[src/rtl/bit_index_serializer.sv]
// Accepts one word at a time and streams out the index of every set bit, LSB first,
// one beat per handshake, tagged with the word's popcount and an all-zero flag.
module bit_index_serializer #(
    parameter int WIDTH = 16
) (
    input  logic                       clk_i,
    input  logic                       arst_n_i,
    input  logic [WIDTH-1:0]           data_i,
    input  logic                       data_val_i,
    output logic                       data_ready_o,
    output logic [$clog2(WIDTH)-1:0]   idx_o,
    output logic                       idx_val_o,
    input  logic                       idx_ready_i,
    output logic                       idx_last_o,
    output logic                       idx_empty_o,
    output logic [$clog2(WIDTH):0]     count_o
);

    localparam int IW = $clog2(WIDTH);
    localparam int CW = IW + 1;

    typedef enum logic {
        IDLE,
        EMIT
    } state_t;

    state_t            state_q;
    logic [WIDTH-1:0]  mask_q;
    logic [WIDTH-1:0]  mask_clr;
    logic              data_ready_q;
    logic              idx_val_q;
    logic [IW-1:0]     idx_q;
    logic              last_q;
    logic              empty_q;
    logic [CW-1:0]     count_q;

    function automatic logic [IW-1:0] lowest_idx(input logic [WIDTH-1:0] m);
        lowest_idx = '0;
        for (int i = WIDTH - 1; i >= 0; i--) begin
            if (m[i]) lowest_idx = IW'(i);
        end
    endfunction

    function automatic logic [CW-1:0] popcount(input logic [WIDTH-1:0] m);
        popcount = '0;
        for (int i = 0; i < WIDTH; i++) begin
            popcount = popcount + CW'(m[i]);
        end
    endfunction

    function automatic logic single_bit(input logic [WIDTH-1:0] m);
        single_bit = (m != '0) && ((m & (m - WIDTH'(1))) == '0);
    endfunction

    // Remaining mask with its lowest set bit removed
    assign mask_clr = mask_q & (mask_q - WIDTH'(1));

    always_ff @(posedge clk_i or negedge arst_n_i) begin
        if (!arst_n_i) begin
            state_q      <= IDLE;
            mask_q       <= '0;
            data_ready_q <= 1'b0;
            idx_val_q    <= 1'b0;
            idx_q        <= '0;
            last_q       <= 1'b0;
            empty_q      <= 1'b0;
            count_q      <= '0;
        end else begin
            case (state_q)
                IDLE: begin
                    data_ready_q <= 1'b1;
                    if (data_val_i && data_ready_q) begin
                        state_q      <= EMIT;
                        data_ready_q <= 1'b0;
                        idx_val_q    <= 1'b1;
                        mask_q       <= data_i;
                        count_q      <= popcount(data_i);
                        empty_q      <= (data_i == '0);
                        idx_q        <= lowest_idx(data_i);
                        last_q       <= (data_i == '0) || single_bit(data_i);
                    end
                end
                EMIT: begin
                    if (idx_ready_i) begin
                        if (last_q) begin
                            state_q      <= IDLE;
                            data_ready_q <= 1'b1;
                            idx_val_q    <= 1'b0;
                            mask_q       <= '0;
                            last_q       <= 1'b0;
                            empty_q      <= 1'b0;
                        end else begin
                            mask_q <= mask_clr;
                            idx_q  <= lowest_idx(mask_clr);
                            last_q <= single_bit(mask_clr);
                        end
                    end
                end
                default: begin
                    state_q      <= IDLE;
                    data_ready_q <= 1'b0;
                    idx_val_q    <= 1'b0;
                end
            endcase
        end
    end

    assign data_ready_o = data_ready_q;
    assign idx_val_o    = idx_val_q;
    assign idx_o        = idx_q;
    assign idx_last_o   = last_q;
    assign idx_empty_o  = empty_q;
    assign count_o      = count_q;

endmodule

[config.mk]
export PLATFORM = ihp-sg13g2
export DESIGN_NAME = bit_index_serializer
export DESIGN_NICKNAME = d
export VERILOG_FILES = /design/src/rtl/bit_index_serializer.sv
export SDC_FILE = /design/constraint.sdc
export NUM_CORES = 1
export LEC_CHECK = 0
export ABC_CLOCK_PERIOD_IN_PS = 1800
export BUFFER_PORTS_ARGS = -buffer_cell sg13g2_buf_2
export CAP_MARGIN = 20
export CORE_MARGIN = 20
export CORE_UTILIZATION = 56
export CTS_CLUSTER_SIZE = 8
export DETAILED_ROUTE_END_ITERATION = 16
export HOLD_SLACK_MARGIN = 0.15
export PLACE_DENSITY = 0.91
export SKIP_LAST_GASP = 1
export SLEW_MARGIN = 20
export SYNTH_ARGS = -nofsm -noshare
export SYNTH_HDL_FRONTEND = slang
export SYNTH_SLANG_ARGS = --single-unit
[constraint.sdc]
create_clock -name clk_i -period 1.8 [get_ports clk_i]
set_clock_uncertainty 0.1 [all_clocks]
set_input_delay 0.27 -clock clk_i [delete_from_list [all_inputs] [get_ports clk_i]]
set_output_delay 0.27 -clock clk_i [all_outputs]
set_load 0.02 [all_outputs]
==> impl_metrics.yaml, run 1 <==
status:
  failed_checks: "setup timing"
  outcome: "finished with violations"
cells_and_area:
  multi_input_area_sq_um: 3470
  layout.nets: 561
  diodes: 0
  filler_cell_count: 500
  area_delta_synth_final_pct: 8.21
  ff_latch_area_sq_um: 1470
  post_route_cells_drive_above_1_share_pct: 12.0
timing:
  setup_violations: 2
  max_freq_ghz: 0.538
  finalSetupTns_ns: -0.0615
  unrepaired_setup_endpoints_after_global_routing: "true"
  worst_hold_margin_ns: 0.186
  minimum_period_implied_by_the_final_worst_setup_slack_ns: 1.86
  finalHoldViolCount: 0
  final_critical_path_setup_slack_ns: -0.0603
  fanout_violations: 0
  timing_max_transition_violations_final: 0
  worst-slew-pin-transition_ns: 0.246
  timing.slew.headroom_pct: 90.2
  post-route-period-util_pct: 103
setup_path:
  reg2reg_setup_slack_ns: -0.06
  worstSetupPathType: "reg2reg"
  critical_path.startpoint_type: "register"
  critical_path.slowest_cell: "dfrbpq_2"
  critPathMaxFanout: 8
  critical_path_arrival_ns: 1.84
  destination_of_the_worst_register_to_register_timing_path: "idx_o[0]"
  path_cells: "nor4_2, nand3_1, buf_2, nor3_2, nand2_2, mux2_1, nor3_2, o21ai_1, a22oi_1, o21ai_1, a221oi_1"
  timing.critical_path.slowest_cell_delay_ns: 0.19
  worst_path_dominant_cell_family: "simple AND/OR/NAND/NOR gates"
  worstRegToRegCells: 11
  required_time_of_the_worst_setup_path_ns: 1.78
  cp.buffers_inverters: 1
  critPathCaptureType: "register"
  worst_r2r_start: "mask_q[0]"
drt:
  post-route-drc-count: 0
  avgViaCountPerCell: 6.70
  route.detailed.wl_per_inst_um: 23.0
  antenna_left: 0
  first_drt_iteration_drcs: 319
  routed-via-count: 3624
  finalWirelength_um: 12400
  number_of_detailed_route_iterations_in_the_first_pass: 5
logic_synthesis:
  average_instance_area_after_synthesis_sq_um: 12.3
  postSynthCellCount: 465
  number_of_storage_elements_in_the_synthesis_netlist: 30
  synth_seq_area_share_pct: 25.8
  synthesis.nets: 485
  yosys_warnings: 1
  netlist.top_cell.by_area: "dfrbpq_1"
  synth_largest_type_area_fraction_pct: 25.8
  synth_ff_type: "dfrbpq_1"
  netlist_top_cells_area: "dfrbpq_1 (26%), o21ai_1 (11%), a21oi_1 (7.3%), nor2_1 (6.4%), nand2_1 (5.3%)"
  post-synth-top-count-cell: "o21ai_1"
  synth_cell_type_count: 38
  synth_top_cells_by_count: "o21ai_1 (67), nor2_1 (50), a21oi_1 (46)"
  synth.cell_area_sq_um: 5700
clock_network:
  h-tree-depth: 3
  cts_tree: "built"
  count_of_hold_buffers_inserted_by_post_cts_repair: 0
  clock-root-buffer: "buf_4"
  clock_sinks: 30
  latest_clock_arrival_within_the_worst_skew_pair_ns: 0.22
  cts-root-to-sink-buffers: 2
  clock_slew_seen_by_the_registers_of_the_worst_setup_and_hold_paths_ns: 0.04
  cts_buffers: 9
global_route:
  grt.total_usage_pct: 8.48
  grt_pass1_vias: 3254
  global_route.overflow_total: 0
  grt_antenna_before_repair: 0
  grt_first_pass_wirelength_um: 19500
  grt_max_degree: 9
floorplanning:
  floorplan.tapcells: 0
  fp.coreArea_sq_um: 9480
  rows: 25
  floorplan.io_pins: 33
  dieWidth_um: 141
  fp.dieH_um: 141
  die-area_sq_um: 19900
  initial_core_utilization_pct: 60.2
job:
  timing.max_cap.violations: 0
place:
  port_buffers: 32
  place.gp.congestion: 0.514
  hpwl_um: 10100
pwr:
  worst_ir_drop_vdd_mv: 3.97
  power_leakage_nw: 239
  power.density_cell_area_nw_per_um2: 268
hold_path:
  holdCritPathClass: "in2async"
-- how the worst max path moves through the flow --
| stage | startpoint | endpoint | slack, ns | cells after the start |
|---|---|---|---|---|
| global route | mask_q[0] | idx_o[0] | -0.13 | 11 |
| global placement | data_i[13] | count_o[4] | -0.08 | 11 |
| floorplan | mask_q[0] | idx_last_o | 0.01 | 12 |
| detailed placement | data_i[13] | count_o[4] | -0.19 | 11 |
| CTS | mask_q[3] | idx_o[0] | 0.0007 | 11 |
| finish | mask_q[0] | idx_o[0] | -0.06 | 11 |
-- layout make-up --
class / count / area share (%)
Timing Repair Buffer: 109 / 14.1
Clock inverter: 2 / 0.176
Clock buffer: 9 / 2.12
Multi-Input combinational cell: 351 / 56.2
Inverter: 40 / 3.53
Sequential cell: 30 / 23.9
-- through the flow --
step / utilization (%) / setup slack (ns) / area [sq um] / power [mW] / instances
finish: 65.1 / -0.0603 / 6170 / 1.65 / 541
global route: 65.1 / -0.130 / 6170 / 1.72 / 541
CTS: 64.3 / 0.000726 / 6100 / 1.64 / 539
detailed placement: 62.5 / -0.190 / 5920 / 1.30 / 525
global placement: 62.5 / -0.0799 / 5920 / 1.28 / 525
floorplan: - / 0.0129 / 5710 / 1.19 / 465
-- registers in the layout (all words and copies together), names as in the netlist --
register	count
idx_val_o	1
idx_last_o	1
state_q	1
mask_q	16
count_o	5
data_ready_o	1
idx_empty_o	1
idx_o	4
-- placed cells by master (no fill, tap or decap), types with 19 or more instances in the layout --
| cell | n |
|---|---|
| buf_2 | 35 |
| a21oi_1 | 45 |
| dfrbpq_1 | 28 |
| a22oi_1 | 23 |
| buf_1 | 73 |
| inv_1 | 42 |
| o21ai_1 | 67 |
| nand2_1 | 42 |
| nor2_1 | 50 |
| xnor2_1 | 19 |
-- report_power, final --
| group | internal [mW] | switching [mW] | total [mW] |
|---|---|---|---|
| Combinational | 0.174 | 0.239 | 0.413 |
| Sequential | 0.893 | 0.00254 | 0.895 |
| Clock | 0.186 | 0.157 | 0.342 |
-- cell families after synthesis --
group	after synthesis	share of synthesized area, %
AND/OR/NAND/NOR	168	25.5
multiplexers	7	2.23
AO/OA/AOI/OAI	156	27.1
flip-flops	30	25.8
XOR/XNOR	20	5.09
buffers and inverters	84	14.3
-- timing repair --
item,4_1_cts,5_1_grt
pin swaps,3,6
setup endpoints to repair,3,9
setup buffers,3,2
gates resized for setup,2,8
-- metal layers --
| metal | share of wire, % | GRT usage, % | routed length (um) | vias to the layer above |
|---|---|---|---|---|
| Metal5 | 0.43 | 0 | 53 | - |
| Metal4 | 9.4 | 0.332 | 1170 | 10 |
| Metal3 | 39 | 11.7 | 4880 | 235 |
| Metal2 | 51 | 23.4 | 6350 | 1617 |
| Metal1 | - | - | - | 1762 |
(Power assumes the default switching activity.)
==> run 2: changes to the inputs <==
--- a/config.mk
+++ b/config.mk
@@ -5,11 +5,12 @@
 export SDC_FILE = /design/constraint.sdc
 export NUM_CORES = 1
 export LEC_CHECK = 0
+export ABC_AREA = 1
 export ABC_CLOCK_PERIOD_IN_PS = 1800
 export BUFFER_PORTS_ARGS = -buffer_cell sg13g2_buf_2
 export CAP_MARGIN = 20
 export CORE_MARGIN = 20
-export CORE_UTILIZATION = 56
+export CORE_UTILIZATION = 54
 export CTS_CLUSTER_SIZE = 8
 export DETAILED_ROUTE_END_ITERATION = 16
 export HOLD_SLACK_MARGIN = 0.15
==> run 2 against run 1 <==
  * Count of clock-buffer cells in the layout rose by 5
  * Sequential share of layout area increased by 1.0 points
  * The run still ends with setup timing unresolved
  * First-iteration DRC count is 7.2% lower
  * Critical endpoint is now count_o[3]
==> impl_metrics.yaml, run 2 <==
status:
  outcome: "finished with violations"
  failed_checks: "setup timing"
drt:
  first_drt_iteration_drcs: 296
  post-route-drc-count: 0
  finalWirelength_um: 11500
  routed-via-count: 3161
  avgViaCountPerCell: 5.90
  route.detailed.wl_per_inst_um: 21.4
  number_of_detailed_route_iterations_in_the_first_pass: 5
  antenna_left: 0
logic_synthesis:
  yosys_warnings: 1
  netlist.top_cell.by_area: "dfrbpq_1"
  netlist_top_cells_area: "dfrbpq_1 (34%), nand2_1 (10%), inv_1 (8.0%), nor2_1 (7.5%), o21ai_1 (7.5%)"
  postSynthCellCount: 369
  synth.cell_area_sq_um: 4350
  synth_cell_type_count: 27
  number_of_storage_elements_in_the_synthesis_netlist: 30
  synth_seq_area_share_pct: 33.8
  average_instance_area_after_synthesis_sq_um: 11.8
  post-synth-top-count-cell: "inv_1"
  synth_ff_type: "dfrbpq_1"
  synthesis.nets: 389
  synth_top_cells_by_count: "inv_1 (64), nand2_1 (61), nor2_1 (45)"
  synth_largest_type_area_fraction_pct: 33.8
hold_path:
  holdCritPathClass: "in2reg"
place:
  place.gp.congestion: 0.488
  hpwl_um: 8310
  placed_cells: 501
  port_buffers: 32
floorplanning:
  fp.coreArea_sq_um: 7760
  floorplan.io_pins: 33
  floorplan.tapcells: 0
  die-area_sq_um: 16800
  dieWidth_um: 130
  initial_core_utilization_pct: 56.0
  fp.dieH_um: 130
  rows: 23
global_route:
  grtUsagemetal2_pct: 23.8
  global_route.overflow_total: 0
  grt_antenna_before_repair: 0
  grt_pass1_vias: 2768
  grt.metal3_usage_pct: 11.1
  grt_first_pass_wirelength_um: 16500
  grt_max_degree: 9
  grt_use_metal4_pct: 0.858
  grt.total_usage_pct: 8.47
  grt_busiest_layer: "Metal2"
clock_network:
  clock-root-buffer: "buf_4"
  count_of_hold_buffers_inserted_by_post_cts_repair: 0
  cts-root-to-sink-buffers: 2
  clock_slew_seen_by_the_registers_of_the_worst_setup_and_hold_paths_ns: 0.04
  clock_sinks: 30
  h-tree-depth: 3
  cts_tree: "built"
  cts_buffers: 9
  latest_clock_arrival_within_the_worst_skew_pair_ns: 0.23
cells_and_area:
  most_flops_register: "mask_q"
  post_route_cells_drive_above_1_share_pct: 19.8
  area_delta_synth_final_pct: 35.9
  largest_register_ffs: 16
  diodes: 0
  layout.nets: 551
  mostFrequentLayoutCell: "buf_1"
  final_cells: 536
  most-common-layout-cells: "buf_1 (122), inv_1 (62), nand2_1 (42)"
timing:
  timing.slew.headroom_pct: 89.9
  fanout_violations: 0
  final_critical_path_setup_slack_ns: -0.302
  worst-slew-pin-transition_ns: 0.253
  timing_max_transition_violations_final: 0
  minimum_period_implied_by_the_final_worst_setup_slack_ns: 2.10
  unrepaired_setup_endpoints_after_global_routing: "true"
  post-route-period-util_pct: 117
  finalHoldViolCount: 0
  max_freq_ghz: 0.476
  setup_violations: 10
pwr:
  total_power_mw: 3.80
  worst_ir_drop_vdd_mv: 9.10
  power_leakage_nw: 156
  power.density_cell_area_nw_per_um2: 644
setup_path:
  critPathMaxFanout: 4
  path_cells: "buf_4, nand2_2, inv_2, nor2_2, xnor2_1, nand2_1, nor2b_2, xnor2_1, xor2_1, xnor2_1, nor2_2, o21ai_1, nor2b_2, nand2_2, nand2_2, nand2_2, nor2_2, nor2_2, nand2_2, o21ai_1"
  critical_path.slowest_cell: "xor2_1"
  required_time_of_the_worst_setup_path_ns: 1.80
  critical_path.startpoint_type: "primary input"
  worstSetupPathType: "in2reg"
  timing.critical_path.slowest_cell_delay_ns: 0.18
  critical_path_arrival_ns: 2.10
  timing.critical_path.mode_cell: "nand2_2"
  critPathCaptureType: "register"
job:
  timing.max_cap.violations: 0
## run 2: kinds of logic after synthesis
logic type      Yosys count  synth area share [%]
compound gates           90                  20.3
xor+xnor                 18                  6.01
flops                    30                  33.8
simple gates            158                  29.8
buf+inv                  73                  10.1
## run 2: per-layer routing
metal | up-vias | wire [um]
Metal1 | 1556 | -
Metal2 | 1377 | 6150
Metal3 | 226 | 4040
Metal4 | 2 | 1280
Metal5 | - | 2
## run 2: layout make-up
| cell class | instances | area, sq um |
|---|---|---|
| multi-input cells | 266 | 2570 |
| fillers | 338 | 1850 |
| flip-flops and latches | 30 | 1470 |
| repair buffers | 156 | 1290 |
| inverters | 68 | 406 |
| clock buffers | 14 | 167 |
| clock inverters | 2 | 10.9 |
## run 2: stage by stage
| step | utilization (%) | setup slack (ns) | area (sq um) | hold slack (ns) | setup TNS [ns] |
|---|---|---|---|---|---|
| after global placement | 69.1 | -0.247 | 5370 | 0.177 | -1.27 |
| after global routing | 76.2 | -0.437 | 5910 | 0.183 | -3.19 |
| after detailed placement | 69.1 | -0.399 | 5370 | 0.178 | -2.08 |
| after floorplan | - | -0.181 | 4360 | 0.167 | -0.566 |
| after CTS | 74.3 | -0.168 | 5770 | 0.177 | -0.764 |
| final | 76.2 | -0.302 | 5910 | 0.190 | -1.84 |
## run 2: path summary, 6_finish.rpt
path,cells after the start,to,slack [ns],from
min,4,mask_q[1],0.19,data_i[1]
max,20,count_o[3],-0.30,data_i[11]
min reg2reg,2,idx_o[2],0.20,idx_o[2]
min in group asynchronous,1,mask_q[12],0.20,arst_n_i
max reg2reg,16,idx_o[1],-0.21,mask_q[1]
max in group asynchronous,3,mask_q[2],0.93,arst_n_i
## run 2: critical path, delay by kind of cell
kind            cells  cell delay (ns)
xor+xnor            4             0.61
simple gates       12             0.92
compound gates      2             0.21
buf+inv             2             0.11
## run 2: power by group
| part | internal, mW | switching (mW) |
|---|---|---|
| logic | 0.779 | 1.19 |
| clock network | 0.217 | 0.175 |
| registers | 1.32 | 0.120 |
| total | 2.32 | 1.48 |
## run 2: timing repair
| item | CTS | global route |
|---|---|---|
| cloned | 0 | 0 |
| hold endpoints to repair | 0 | 0 |
| pin swaps | 24 | 36 |
| gates resized for setup | 16 | 32 |
| setup buffers | 15 | 7 |
| endpoints found under the setup margin | 8 | 10 |
==> run 3: changes to the inputs <==
--- a/config.mk
+++ b/config.mk
@@ -13,10 +13,11 @@
 export CORE_UTILIZATION = 54
 export CTS_CLUSTER_SIZE = 8
 export DETAILED_ROUTE_END_ITERATION = 16
+export GPL_TIMING_DRIVEN = 0
 export HOLD_SLACK_MARGIN = 0.15
 export PLACE_DENSITY = 0.91
 export SKIP_LAST_GASP = 1
-export SLEW_MARGIN = 20
+export SLEW_MARGIN = 15
 export SYNTH_ARGS = -nofsm -noshare
 export SYNTH_HDL_FRONTEND = slang
 export SYNTH_SLANG_ARGS = --single-unit
==> run 3 against run 2 <==
  * Highest routed layer unchanged
  * Die area unchanged
  * Maximum frequency down 5.5%
  * Design area down 2.9%
  * The flow still finishes with violations (setup timing)
  * Power about the same
  * Routed wire length up 6.8%
  * Global-route usage up 0.26 points
  * Register-to-register slack worse by 0.21 ns
  * Setup slack worse by 0.12 ns
  * Critical endpoint is now idx_o[1]
  * Count of clock-buffer cells in the layout unchanged
  * Sequential share of layout area up 0.81 points
==> impl_metrics.yaml, run 3 (same netlist as run 2, synthesis figures left out) <==
status:
  outcome: "finished with violations"
  failed_checks: "setup timing"
timing:
  timing.slew.headroom_pct: 85.0
  minimum_period_implied_by_the_final_worst_setup_slack_ns: 2.22
  unrepaired_setup_endpoints_after_global_routing: "true"
  post-route-period-util_pct: 124
  finalSetupTns_ns: -2.86
  finalHoldViolCount: 0
  max_freq_ghz: 0.450
  worst-slew-pin-transition_ns: 0.375
  final_critical_path_setup_slack_ns: -0.425
  fanout_violations: 0
  timing_max_transition_violations_final: 0
  setup_violations: 11
clock_network:
  cts-root-to-sink-buffers: 2
  clock-root-buffer: "buf_4"
  clock_sinks: 30
  clock_slew_seen_by_the_registers_of_the_worst_setup_and_hold_paths_ns: 0.04
  cts_tree: "built"
  cts_buffers: 9
  h-tree-depth: 3
  latest_clock_arrival_within_the_worst_skew_pair_ns: 0.22
setup_path:
  worstSetupPathType: "reg2reg"
  critical_path_arrival_ns: 2.23
  critical_path.startpoint_type: "register"
  reg2reg_setup_slack_ns: -0.42
  required_time_of_the_worst_setup_path_ns: 1.81
  critPathCaptureType: "register"
  worstRegToRegCells: 17
  critPathMaxFanout: 4
cells_and_area:
  most_flops_register: "mask_q"
  area_delta_synth_final_pct: 32.0
  layout.cell_area.non_filler_sq_um: 5740
  diodes: 0
  final_cells: 499
  post_route_cells_drive_above_1_share_pct: 24.8
  largest_register_ffs: 16
  layout.nets: 514
  most-common-layout-cells: "buf_1 (81), inv_1 (57), nand2_1 (42)"
  mostFrequentLayoutCell: "buf_1"
place:
  place_ws_ns: -0.481
  placed_cells: 412
  hpwl_um: 7480
  place.gp.congestion: 0.491
  placement.cell_area_sq_um: 4730
  port_buffers: 32
pwr:
  power_leakage_nw: 172
  power_frac_clock_pct: 10.3
  power.share.switching_pct: 40.2
  power_frac_comb_pct: 51.0
  power_switching_mw: 1.53
  power_share_of_the_sequential_group_pct: 38.7
  power.density_cell_area_nw_per_um2: 663
  power_report.internal_total_mw: 2.28
  worst_ir_drop_vdd_mv: 6.32
  total_power_mw: 3.81
drt:
  antenna_left: 0
  route.detailed.wl_per_inst_um: 24.6
  routed-via-count: 3229
  number_of_detailed_route_iterations_in_the_first_pass: 5
  finalWirelength_um: 12300
  avgViaCountPerCell: 6.47
  first_drt_iteration_drcs: 286
  post-route-drc-count: 0
global_route:
  grt_pass1_vias: 2841
  grt.total_usage_pct: 8.73
  grt_first_pass_wirelength_um: 17000
  grt_antenna_before_repair: 0
  global_route.overflow_total: 0
  grt_max_degree: 9
floorplanning:
  die-area_sq_um: 16800
  fp.coreArea_sq_um: 7760
  initial_core_utilization_pct: 56.0
  floorplan.io_pins: 33
  floorplan.tapcells: 0
  rows: 23
  dieWidth_um: 130
  fp.dieH_um: 130
hold_path:
  min_delay_path_depth: 4
  holdCritPathClass: "in2reg"
job:
  timing.max_cap.violations: 0
==> run 3: cell count changes in the layout (fill, tap and decap cells not counted), sizes merged <==
| cell | change |
|---|---|
| buf | -39 |
| dlygate4sd3 | +2 |
==> run 3: timing repair <==
action,CTS,global route
setup buffers,49,31
gates resized for setup,30,39
hold endpoints to repair,2,0
hold buffers,2,0
setup endpoints to repair,9,11
pin swaps,28,37
==> run 3: worst paths after layout <==
path	endpoint	from
setup / recovery	idx_o[1]	mask_q[0]
hold / removal	mask_q[1]	data_i[1]
setup reg to reg	idx_o[1]	mask_q[0]
hold reg to reg	count_o[4]	count_o[4]
max in group asynchronous	data_ready_o	arst_n_i
min in group asynchronous	idx_empty_o	arst_n_i
==> run 3: layer usage <==
layer	global-route usage [%]	wire, um	share of wire (%)
Metal4	1.33	1680	14
Metal5	0	17	0.14
Metal3	12.0	4550	37
Metal2	23.3	6010	49
==> run 3: power by group through the flow <==
stage               logic, mW  clock network, mW  registers, mW
global placement         1.38                  0           1.46
floorplan               0.984                  0           1.51
finish                   1.94              0.391           1.47
global route             2.09              0.423           1.49
detailed placement       1.45                  0           1.47
CTS                      1.60              0.394           1.46
==> run 3: critical path: stages, from the launching register on <==
cell	delay, ns
dfrbpq_2	0.19
nor2_2	0.07
nand3_1	0.13
nor3_2	0.11
nand4_1	0.10
buf_2	0.11
nor3_2	0.16
buf_2	0.14
nand4_1	0.16
buf_2	0.13
nand2_2	0.05
nand2_2	0.07
a21oi_2	0.07
o21ai_1	0.10
a21oi_1	0.11
nand2b_1	0.11
a21oi_1	0.08
a21o_1	0.13
==> run 3: area by class of cell <==
| class | count | area (sq um) |
|---|---|---|
| Clock buffer | 14 | 167 |
| Buffer | 5 | 52.6 |
| Timing Repair Buffer | 114 | 1010 |
| Multi-Input combinational cell | 266 | 2600 |
| Sequential cell | 30 | 1480 |
| Clock inverter | 2 | 10.9 |
| Inverter | 68 | 415 |
| Fill cell | 323 | 2020 |
==> run 3: through the flow <==
| step | hold slack [ns] | utilization (%) |
|---|---|---|
| final | 0.181 | 73.9 |
| after global routing | 0.172 | 73.9 |
| after CTS | 0.171 | 70.3 |
| after detailed placement | 0.181 | 60.9 |
| after global placement | 0.177 | 59.9 |
| after floorplan | 0.167 | - |
